[config.mk]
export PLATFORM = asap7
export DESIGN_NAME = polaris_sequencer
export DESIGN_NICKNAME = d
export VERILOG_FILES = /design/src/rtl/polaris_sequencer.sv
export SDC_FILE = /design/constraint.sdc
export NUM_CORES = 1
export LEC_CHECK = 0
export BUFFER_PORTS_ARGS = -buffer_cell BUFx4_ASAP7_75t_R
export CAP_MARGIN = 10
export CORE_AREA = 1.2 1.2 5.3 5.5
export CORNER = WC
export DETAILED_ROUTE_END_ITERATION = 7
export DIE_AREA = 0 0 6.5 6.7
export GPL_TIMING_DRIVEN = 0
export MAX_ROUTING_LAYER = M5
export REMOVE_ABC_BUFFERS = 1
export SYNTH_ARGS = -nofsm -noshare
export SYNTH_HDL_FRONTEND = slang
export SYNTH_SLANG_ARGS = --single-unit
[constraint.sdc]
# times in ps, capacitances in fF
create_clock -name clk_i -period 540 [get_ports clk_i]
set_clock_uncertainty 10 [all_clocks]
set_input_delay 54 -clock clk_i [delete_from_list [all_inputs] [get_ports clk_i]]
set_output_delay 54 -clock clk_i [all_outputs]
set_load 5 [all_outputs]
[src/rtl/polaris_sequencer.sv]
// Polaris CPU control sequencer: reset-vector load followed by one
// instruction fetch handshake, then a terminal JAM state because decode
// and execute do not exist yet.
// Optional build macro: SEQ_FETCH_TIMEOUT_EN adds a FETCH wait limit of
// FETCH_TIMEOUT cycles, after which the sequencer jams without loading IR/PC.
module polaris_sequencer #(
  parameter int unsigned FETCH_TIMEOUT = 256
) (
  input  logic clk_i,
  input  logic reset_i,
  input  logic rst,
  input  logic iack_i,
  output logic pc_mbvec,
  output logic pc_pcPlus4,
  output logic ir_idat,
  output logic iadr_pc,
  output logic isiz_2,
  output logic ft0_o,
  output logic jammed_o
);

  typedef enum logic [1:0] {
    ST_RESET = 2'd0,
    ST_FETCH = 2'd1,
    ST_JAM   = 2'd2
  } state_e;

  state_e state_q, state_d;
  logic   ft0_q;
  logic   timeout;

  // A zero timeout would jam before the bus could ever answer.
  if (FETCH_TIMEOUT < 1) begin : g_bad_timeout
    $error("polaris_sequencer: FETCH_TIMEOUT must be at least 1");
  end

`ifdef SEQ_FETCH_TIMEOUT_EN
  localparam int unsigned CW = $clog2(FETCH_TIMEOUT + 1);
  localparam logic [CW-1:0] CNT_LAST = CW'(FETCH_TIMEOUT - 1);

  logic [CW-1:0] cnt_q, cnt_d;

  // The cycle that would bring the count to FETCH_TIMEOUT is the last one allowed.
  assign timeout = (cnt_q == CNT_LAST);

  // Count unanswered FETCH cycles; any other situation restarts from zero.
  always_comb begin
    cnt_d = '0;
    if (state_q == ST_FETCH && !rst && !iack_i) begin
      cnt_d = cnt_q + 1'b1;
    end
  end

  // Wait counter register.
  always_ff @(posedge clk_i or negedge reset_i) begin
    if (!reset_i) begin
      cnt_q <= '0;
    end else begin
      cnt_q <= cnt_d;
    end
  end
`else
  assign timeout = 1'b0;
`endif

  // State register plus the registered FETCH flag, which is loaded from
  // the next state so that it tracks the state flop exactly.
  always_ff @(posedge clk_i or negedge reset_i) begin
    if (!reset_i) begin
      state_q <= ST_RESET;
      ft0_q   <= 1'b0;
    end else begin
      state_q <= state_d;
      ft0_q   <= (state_d == ST_FETCH);
    end
  end

  // Next-state logic: the synchronous reset request overrides every state.
  always_comb begin
    state_d = state_q;
    if (rst) begin
      state_d = ST_FETCH;
    end else begin
      unique case (state_q)
        ST_RESET: state_d = ST_FETCH;
        ST_FETCH: begin
          if (iack_i) begin
            state_d = ST_JAM;
          end else if (timeout) begin
            state_d = ST_JAM;
          end
        end
        ST_JAM:   state_d = ST_JAM;
        default:  state_d = ST_RESET;
      endcase
    end
  end

  // Mealy strobes from state, rst and iack_i; at most one PC and one IR select.
  always_comb begin
    pc_mbvec   = 1'b0;
    pc_pcPlus4 = 1'b0;
    ir_idat    = 1'b0;
    iadr_pc    = 1'b0;
    isiz_2     = 1'b0;
    jammed_o   = 1'b0;
    if (rst || state_q == ST_RESET) begin
      pc_mbvec = 1'b1;
    end else if (state_q == ST_FETCH) begin
      iadr_pc = 1'b1;
      isiz_2  = 1'b1;
      if (iack_i) begin
        ir_idat    = 1'b1;
        pc_pcPlus4 = 1'b1;
      end
    end else if (state_q == ST_JAM) begin
      jammed_o = 1'b1;
    end
  end

  assign ft0_o = ft0_q;

endmodule

=== Word level (Yosys, flattened, before mapping) ===
Index checks and enable logic that the tools add are counted.

* Equality and inequality tests: 3
* Muxes and demuxes: 12
* Reductions and logical operators: 2

{| class="wikitable"
|+ Operator list
! kind !! count
|-
| 1-bit 2-to-1 mux || 9
|-
| 2-bit one-hot mux with 3 select lines || 1
|-
| 2-bit by 1-bit == test with 1-bit output (second input constant) || 2
|-
| 2-bit 2-to-1 mux || 2
|-
| 2-bit == test (second input constant) || 1
|-
| 2-bit logical NOT || 1
|-
| 1-bit logical OR || 1
|}

* Word-level logic and storage cells: 19
* Output and inout port bits: 7
* Bits in registers: 3
* Input port bits: 4

=== Depth between registers and ports, before layout ===
Gate-level depths: netlist (run 1).

* Word-level depth: 4
* Gate-level depth with buffers: 3
* Depth with buffers taken out: 3

=== Least setup slack after synthesis (run 1) ===
Ideal clock, no wire load.

* Path kind: register to output
* Start point: register, netlist name ft0_o
* End point: output port pc_pcPlus4
* Required time: 476.0 ps
* Stages on the path, launching flop included: 4
* Data arrival time: 236.9 ps
* Slack: 239.1 ps
* Path through: DFFASRHQNx1 > NOR2x2 > AND3x4 > BUFx2

{| class="wikitable"
|+ RTL lines
! element !! RTL line !! text
|-
| end: declaration || 14 || <nowiki>output logic pc_pcPlus4,</nowiki>
|}

==> impl_metrics.toml, run 1 <==
[power_and_ir_drop]
power.leakage_uw = 0.0481
ir_drop_v = 0.000494
pwr_density_cell_nw_per_um2 = 3610

[synth]
syn_area_per_cell_um2 = 0.156
yosysTopAreaCellShare_pct = 34.7
synth_cell_type_count = 11
yosys_warnings = 1
syn_inst = 14
mappedNetlistArea_um2 = 2.19
ys_top_cells_by_area = "DFFASRHQNx1 (35%), NOR3x2 (13%), AND3x4 (9.3%)"
ys_seq_area_share_pct = 34.7
ys_ff_latch = 2
yosys.area.top_type = "DFFASRHQNx1"

[floorplan]
chipWidth_um = 6.50
num_rows = 15
start_util_pct = 13.3
die_h_um = 6.70
core_area_um2 = 16.4
io_pins = 11
design.die.area_um2 = 43.6

[setup_path]
required_ps = 476
critical_path.cell_chain = "NOR2x2 > AND3x4 > BUFx4"
endpoint = "pc_pcPlus4"
cp-end-kind = "output port"
path_depth = 3
worstSetupPathType = "flop to output port"
rr_worst_depth = 3
crit_buf_inv = 1
rr_endpoint = "state_q[1]"
crit_arrival_ps = 287
crit_family = "flip-flops"
crit_path_max_incr_delay_ps = 108
crit_start = "ft0_o"
reg2reg_from = "ft0_o"
startpoint_type = "flop"
r2r_slack_ps = 282
critPathSlowestCell = "DFFASRHQNx1"
path_max_fanout = 3

[sta]
finalHoldViolCount = 0
fin_tns_setup_ps = 0
max_freq_mhz = 2850
rsz0062_at_grt = "false"
finalMaxSlewViolations = 0
max_slew_margin_pct = 71.1
fin_crit_sh_pct = 65.1
min_period_ps = 351
setup_viol = 0
worst_slew_pin_slew_ps = 92.5

[placement]
placed_area_um2 = 3.98
dp_hpwl_um = 40.1
place.gp.congestion = 0.472
port_buffers = 10

[final_layout]
antenna_cells = 0
multi_input_area_um2 = 1.17
drive_gt1_share_pct = 74.1
fill_cells = 92
finish.instance_area_um2 = 4.27
area_growth_pct = 95.3
regArea_um2 = 0.758
nNetsFinal = 33

[clocking]
htreeDepth = 1
cts_setup_buffers = 0
clk_transition_reported_paths_ps = 11
cts_tree = "done"
cts_hold_buf = 1
clockBufferDepth = 2
clock-sinks = 2
cts_resized = 0
cts_made_buffers = 3
root_buffer = "BUFx2"
worstSkewPairLatency_ps = 47

[routing]
vias = 177
drt_iter0_markers = 0
wl_m2_um = 24
routed_wl_um = 48
wl_per_cell_um = 0.842
wl_m3_um = 13
m4_length_um = 8
drc = 0
avgViaCountPerCell = 3.11
ant_nets = 0
drtPass1Iterations = 1

[global_routing]
grt_use_total_pct = 2.05
grt_max_degree = 6
grt_pass1_wl_um = 75
overflow = 0
first_global_vias = 182

[hold_path]
hold_path.class = "input port to asynchronous set/reset pin"

[job]
max_cap_viol_count = 0

[status]
status = "complete, no violations"
routing by layer:
layer | global-route usage, % | part of all wire [%] | vias to the layer above
M5 | 1.23 | 2.1 | 0
M3 | 1.75 | 27 | 16
M4 | 1.45 | 17 | 3
M2 | 3.59 | 50 | 93
M1 | - | - | 65
M6 | - | 0 | 0
M7 | - | 0 | -
report_power, final:
| part | total [uW] | internal (uW) | switching [uW] | leakage (uW) |
|---|---|---|---|---|
| Sequential | 3.55 | 3.04 | 0.508 | 0.00487 |
| Combinational | 5.82 | 2.80 | 2.98 | 0.0404 |
| Clock | 6.04 | 4.31 | 1.73 | 0.00283 |
cell type report:
cell class | count | area share [%]
Sequential cell | 2 | 17.7
Timing Repair Buffer | 11 | 25.6
Tie cell | 2 | 2.05
Tap cell | 30 | 20.5
Multi-Input combinational cell | 8 | 27.3
Clock buffer | 3 | 5.12
Inverter | 1 | 1.71
worst reg2reg max path: cells and delay by family, from the launching register on:
family | cells | stage delay, ps
AND/OR/NAND/NOR | 3 | 102
flip-flops | 1 | 115
placed cells by master (no fill, tap or decap):
| master | count |
|---|---|
| TIEHIx1 | 2 |
| AND2x2 | 1 |
| DFFASRHQNx1 | 2 |
| NOR2x2 | 1 |
| AO21x1 | 2 |
| OR2x6 | 1 |
| INVx3 | 1 |
| BUFx2 | 4 |
| NAND2x1 | 1 |
| AND3x4 | 1 |
| NOR3x2 | 1 |
| BUFx4 | 10 |
per-stage QoR:
step	hold slack (ps)	util (%)	std cells	power (uW)	setup WS, ps
2_1_floorplan	15.8	-	13	6.95	258
3_5_place_dp	43.5	24.3	53	9.34	240
3_3_place_gp	43.5	24.3	53	9.35	240
5_1_grt	14.6	26.0	57	16.2	181
4_1_cts	14.7	26.0	57	15.6	187
6_report	15.3	26.0	57	15.4	189
synth_stat cells:
cell         n
NOR3x2       1
INVx3        1
NOR2x2       1
TIEHIx1      1
AND2x2       1
DFFASRHQNx1  2
AND3x4       1
AO21x1       2
NAND2x1      1
OR2x6        1
BUFx2        2
worst min path at each step:
stage            start         end  slack (ps)  cells past startpoint
2_1_floorplan  reset_i       ft0_o          16                      0
3_3_place_gp   reset_i       ft0_o          43                      1
3_5_place_dp   reset_i  state_q[1]          43                      1
4_1_cts        reset_i       ft0_o          15                      2
5_1_grt        reset_i       ft0_o          15                      2
6_report       reset_i       ft0_o          15                      2
flip-flops by register name, summed over array words and instances (netlist names):
name,flops
ft0_o,1
state_q,1
kinds of logic (layout without fill, tap and decap cells):
kind of cell,count (synthesis),after routing,synth area share (%)
flops,2,2,34.7
other cells,1,2,2.00
simple gates,6,6,45.3
compound gates,2,2,8.00
buf+inv,3,15,10.0
(Power assumes the default switching activity.)
==> run 2: changes to the inputs <==
==> constraint.sdc (replaced) <==
# times in ps, capacitances in fF
create_clock -name clk_i -period 359 [get_ports clk_i]
set_clock_uncertainty 10 [all_clocks]
set_input_delay 35.9 -clock clk_i [delete_from_list [all_inputs] [get_ports clk_i]]
set_output_delay 35.9 -clock clk_i [all_outputs]
set_load 5 [all_outputs]
==> run 2 against run 1 <==
Clock power grew 50%. Wire length shrank 2.1%. Largest power group unchanged. Final cell count grew 1.8%.
==> impl_metrics.toml, run 2 (synthesis results as in run 1) <==
[status]
status = "complete, no violations"

[setup_path]
worstSetupPathType = "flop to output port"
startpoint_type = "flop"
crit_arrival_ps = 288
required_ps = 313
cp-end-kind = "output port"
path_max_fanout = 3

[power_and_ir_drop]
p_switching_uw = 7.86
swShare_pct = 33.8
power_frac_comb_pct = 38.0
pwr_density_cell_nw_per_um2 = 5360
p_seq_share_pct = 22.9
power.leakage_uw = 0.0490
ir_drop_v = 0.000766
p_clk_share_pct = 39.0
internal-power_uw = 15.4

[hold_path]
hold_path.class = "input port to asynchronous set/reset pin"

[global_routing]
grt_pass1_wl_um = 77
grt_use_total_pct = 2.07
first_global_vias = 188
grt_max_degree = 6
overflow = 0

[routing]
routed_wl_um = 47
drt_iter0_markers = 0
avgViaCountPerCell = 3.21
drc = 0
drtPass1Iterations = 1
vias = 186
wl_per_cell_um = 0.810
ant_nets = 0

[clocking]
clock-sinks = 2
clockBufferDepth = 2
cts_tree = "done"
root_buffer = "BUFx2"
htreeDepth = 1
clk_transition_reported_paths_ps = 11
cts_made_buffers = 3
worstSkewPairLatency_ps = 47

[placement]
port_buffers = 10
placed_area_um2 = 3.98
place.gp.congestion = 0.472
dp_hpwl_um = 40.1

[floorplan]
io_pins = 11
num_rows = 15
design.die.area_um2 = 43.6
chipWidth_um = 6.50
core_area_um2 = 16.4
start_util_pct = 13.3
die_h_um = 6.70

[final_layout]
nNetsFinal = 34
finish.instance_area_um2 = 4.34
fin_util_pct = 26.5
antenna_cells = 0
fill_cells = 91
drive_gt1_share_pct = 75.0
layout_common_cells = "BUFx4 (10), BUFx2 (5), AO21x1 (2), DFFASRHQNx1 (2), TIEHIx1 (2)"
final_common_cell = "BUFx4"
area_growth_pct = 98.7

[sta]
rsz0062_at_grt = "false"
min_period_ps = 334
max_slew_margin_pct = 71.0
fin_crit_sh_pct = 92.9
worst_slew_pin_slew_ps = 93.0
max_freq_mhz = 3000
finalMaxSlewViolations = 0
setup_viol = 0
finalHoldViolCount = 0
fin_tns_setup_ps = 0

[job]
max_cap_viol_count = 0
[run 2: changes by cell type in the layout (fill, tap and decap cells not counted), sizes merged]
cell	change
BUF	+1
[run 2: power groups by stage]
stage,Clock (uW),Sequential [uW],Combinational (uW)
6_report,9.08,5.34,8.85
5_1_grt,9.93,5.40,9.18
4_1_cts,9.30,5.34,8.95
3_5_place_dp,0,5.39,8.64
3_3_place_gp,0,5.38,8.66
2_1_floorplan,0,5.34,5.11
[run 2: timing repair]
action,4_1_cts,5_1_grt
resized for setup,0,0
hold endpoints to repair,2,0
setup buffers,0,0
endpoints found under the setup margin,0,0
hold buffers,2,0
[run 2: critical path, cell delays in order (launching register included)]
cell and delay (ps):
DFFASRHQNx1 109, NOR2x2 33, AND3x4 49, BUFx4 48
[run 2: cell type report]
cell class                      count  area (um2)  area share, %
Sequential cell                     2       0.758           17.4
Inverter                            1      0.0729           1.68
Tap cell                           30       0.875           20.1
Tie cell                            2      0.0875           2.01
Multi-Input combinational cell      8        1.17           26.8
Clock buffer                        3       0.219           5.03
Timing Repair Buffer               12        1.17           26.8
[run 2: final timing paths]
check	startpoint	end	slack, ps	depth (start not counted)
min reg2reg	state_q[1]	ft0_o	128	1
min in group clk_i	iack_i	ft0_o	29	3
max	ft0_o	ir_idat	25	3
max in group asynchronous	reset_i	state_q[1]	300	3
max reg2reg	ft0_o	state_q[1]	100	3
min	reset_i	ft0_o	22	3
[run 2: per-layer routing]
| layer | routed length (um) | up-vias | track usage, % | part of all wire [%] |
|---|---|---|---|---|
| M6 | 0 | 0 | - | 0 |
| M1 | - | 67 | - | - |
| M7 | 0 | - | - | 0 |
| M4 | 8 | 3 | 1.36 | 17 |
| M2 | 23 | 98 | 3.68 | 49 |
| M5 | 1 | 0 | 1.23 | 2.1 |
| M3 | 13 | 18 | 1.83 | 28 |
[run 2: stage by stage]
stage | power (uW) | std cells | hold WS [ps] | setup WS [ps]
after global placement | 14.0 | 53 | 25.4 | 77.2
after global routing | 24.5 | 58 | 22.9 | 17.5
after CTS | 23.6 | 58 | 22.3 | 24.3
after floorplan | 10.5 | 13 | -2.35 | 77.3
after detailed placement | 14.0 | 53 | 25.4 | 76.8
final | 23.3 | 58 | 22.3 | 25.4
==> run 3: changes to the inputs <==
--- a/config.mk
+++ b/config.mk
@@ -13,7 +13,9 @@
 export DIE_AREA = 0 0 6.5 6.7
 export GPL_TIMING_DRIVEN = 0
 export MAX_ROUTING_LAYER = M5
+export PLACE_DENSITY = 0.35
 export REMOVE_ABC_BUFFERS = 1
+export SLEW_MARGIN = 25
 export SYNTH_ARGS = -nofsm -noshare
 export SYNTH_HDL_FRONTEND = slang
 export SYNTH_SLANG_ARGS = --single-unit
==> run 3 against run 2 <==
Via count fell by 2.7%. Worst hold slack got worse by 2.1 ps. Critical endpoint unchanged. Critical path type unchanged. Die area did not move. Core utilization did not move. Critical path depth did not move. Largest cell class unchanged. Count of clock-buffer cells in the layout did not move. Register-to-register slack barely moved.
==> impl_metrics.toml, run 3 (synthesis results as in run 1) <==
[clocking]
cts_setup_buffers = 0
root_buffer = "BUFx2"
cts_tree = "done"
cts_made_buffers = 3
clock-sinks = 2
htreeDepth = 1
clk_transition_reported_paths_ps = 11
clockBufferDepth = 2
worstSkewPairLatency_ps = 48

[floorplan]
die_h_um = 6.70
io_pins = 11
num_rows = 15
core_area_um2 = 16.4
start_util_pct = 13.3
design.die.area_um2 = 43.6
chipWidth_um = 6.50

[routing]
wl_per_cell_um = 0.810
drc = 0
ant_nets = 0
avgViaCountPerCell = 3.12
drt_iter0_markers = 0
drtPass1Iterations = 1
vias = 181
routed_wl_um = 47

[setup_path]
crit_arrival_ps = 289
worstSetupPathType = "flop to output port"
path_max_fanout = 3
required_ps = 313
cp-end-kind = "output port"
startpoint_type = "flop"

[global_routing]
grt_pass1_wl_um = 74
overflow = 0
grt_max_degree = 6
first_global_vias = 194
grt_use_total_pct = 2.07

[sta]
rsz0062_at_grt = "false"
worst_slew_pin_slew_ps = 96.0
fin_crit_sh_pct = 93.2
max_freq_mhz = 2990
finalHoldViolCount = 0
min_period_ps = 334
fin_tns_setup_ps = 0
max_slew_margin_pct = 70.0
setup_viol = 0
finalMaxSlewViolations = 0

[power_and_ir_drop]
power.leakage_uw = 0.0490
ir_drop_v = 0.000789
pwr_density_cell_nw_per_um2 = 5410

[final_layout]
finish.instance_area_um2 = 4.34
final_common_cell = "BUFx4"
drive_gt1_share_pct = 75.0
nNetsFinal = 34
antenna_cells = 0
fill_cells = 92
area_growth_pct = 98.7
layout_common_cells = "BUFx4 (10), BUFx2 (5), AO21x1 (2), DFFASRHQNx1 (2), TIEHIx1 (2)"

[status]
status = "complete, no violations"

[placement]
port_buffers = 10
place.gp.congestion = 0.432
dp_hpwl_um = 40.9
placed_area_um2 = 3.98

[job]
max_cap_viol_count = 0

[hold_path]
hold_path.class = "input port to asynchronous set/reset pin"
run 3: cell counts in the layout (fill, tap and decap cells not counted):
Identical to the previous run, type by type.
run 3: worst paths after layout:
check	startpoint	to	slack, ps	cells after the start
hold / removal	reset_i	ft0_o	20	3
setup reg to reg	ft0_o	state_q[1]	100	3
max in group asynchronous	reset_i	state_q[1]	302	3
setup / recovery	ft0_o	ir_idat	25	3
min in group clk_i	iack_i	ft0_o	27	3
hold reg to reg	state_q[1]	ft0_o	129	1
run 3: critical path: stages (launching register included):
cell and delay [ps]:
DFFASRHQNx1 109, NOR2x2 33, AND3x4 49, BUFx4 48
run 3: power by group:
group / internal (uW) / switching [uW] / total (uW)
registers: 4.56 / 0.790 / 5.36
logic: 4.32 / 4.47 / 8.83
clock network: 6.49 / 2.83 / 9.32
total: 15.4 / 8.09 / 23.5
run 3: through the flow:
step                util, %  power [uW]  std cells  hold slack (ps)  setup WS (ps)
finish                 26.5        23.5         58             20.3           24.6
global route           26.5        24.6         58             19.2           15.0
CTS                    26.5        23.8         58             20.4           22.9
detailed placement     24.3        14.1         53             25.0           76.0
global placement       24.3        14.1         53             24.8           75.0
floorplan                 -        10.5         13            -2.35           77.3
run 3: cell type report:
class | instances | area (um2) | area share, %
inverter | 1 | 0.0729 | 1.68
timing repair buffer | 12 | 1.17 | 26.8
multi-input combinational | 8 | 1.17 | 26.8
tie | 2 | 0.0875 | 2.01
clock buffer | 3 | 0.219 | 5.03
sequential | 2 | 0.758 | 17.4
tap | 30 | 0.875 | 20.1
run 3: what timing repair did:
action | in CTS | in global routing
resized for setup | 0 | 0
hold buffers | 2 | 0
endpoints found under the setup margin | 0 | 0
hold endpoints to repair | 2 | 0
run 3: per-layer routing:
metal	GRT usage, %	wire, um	vias to the layer above
M2	1.71	11	89
M5	2.67	8	0
M3	2.90	25	13
M6	-	0	0
M7	-	0	-
M4	0.873	2	12
M1	-	-	67
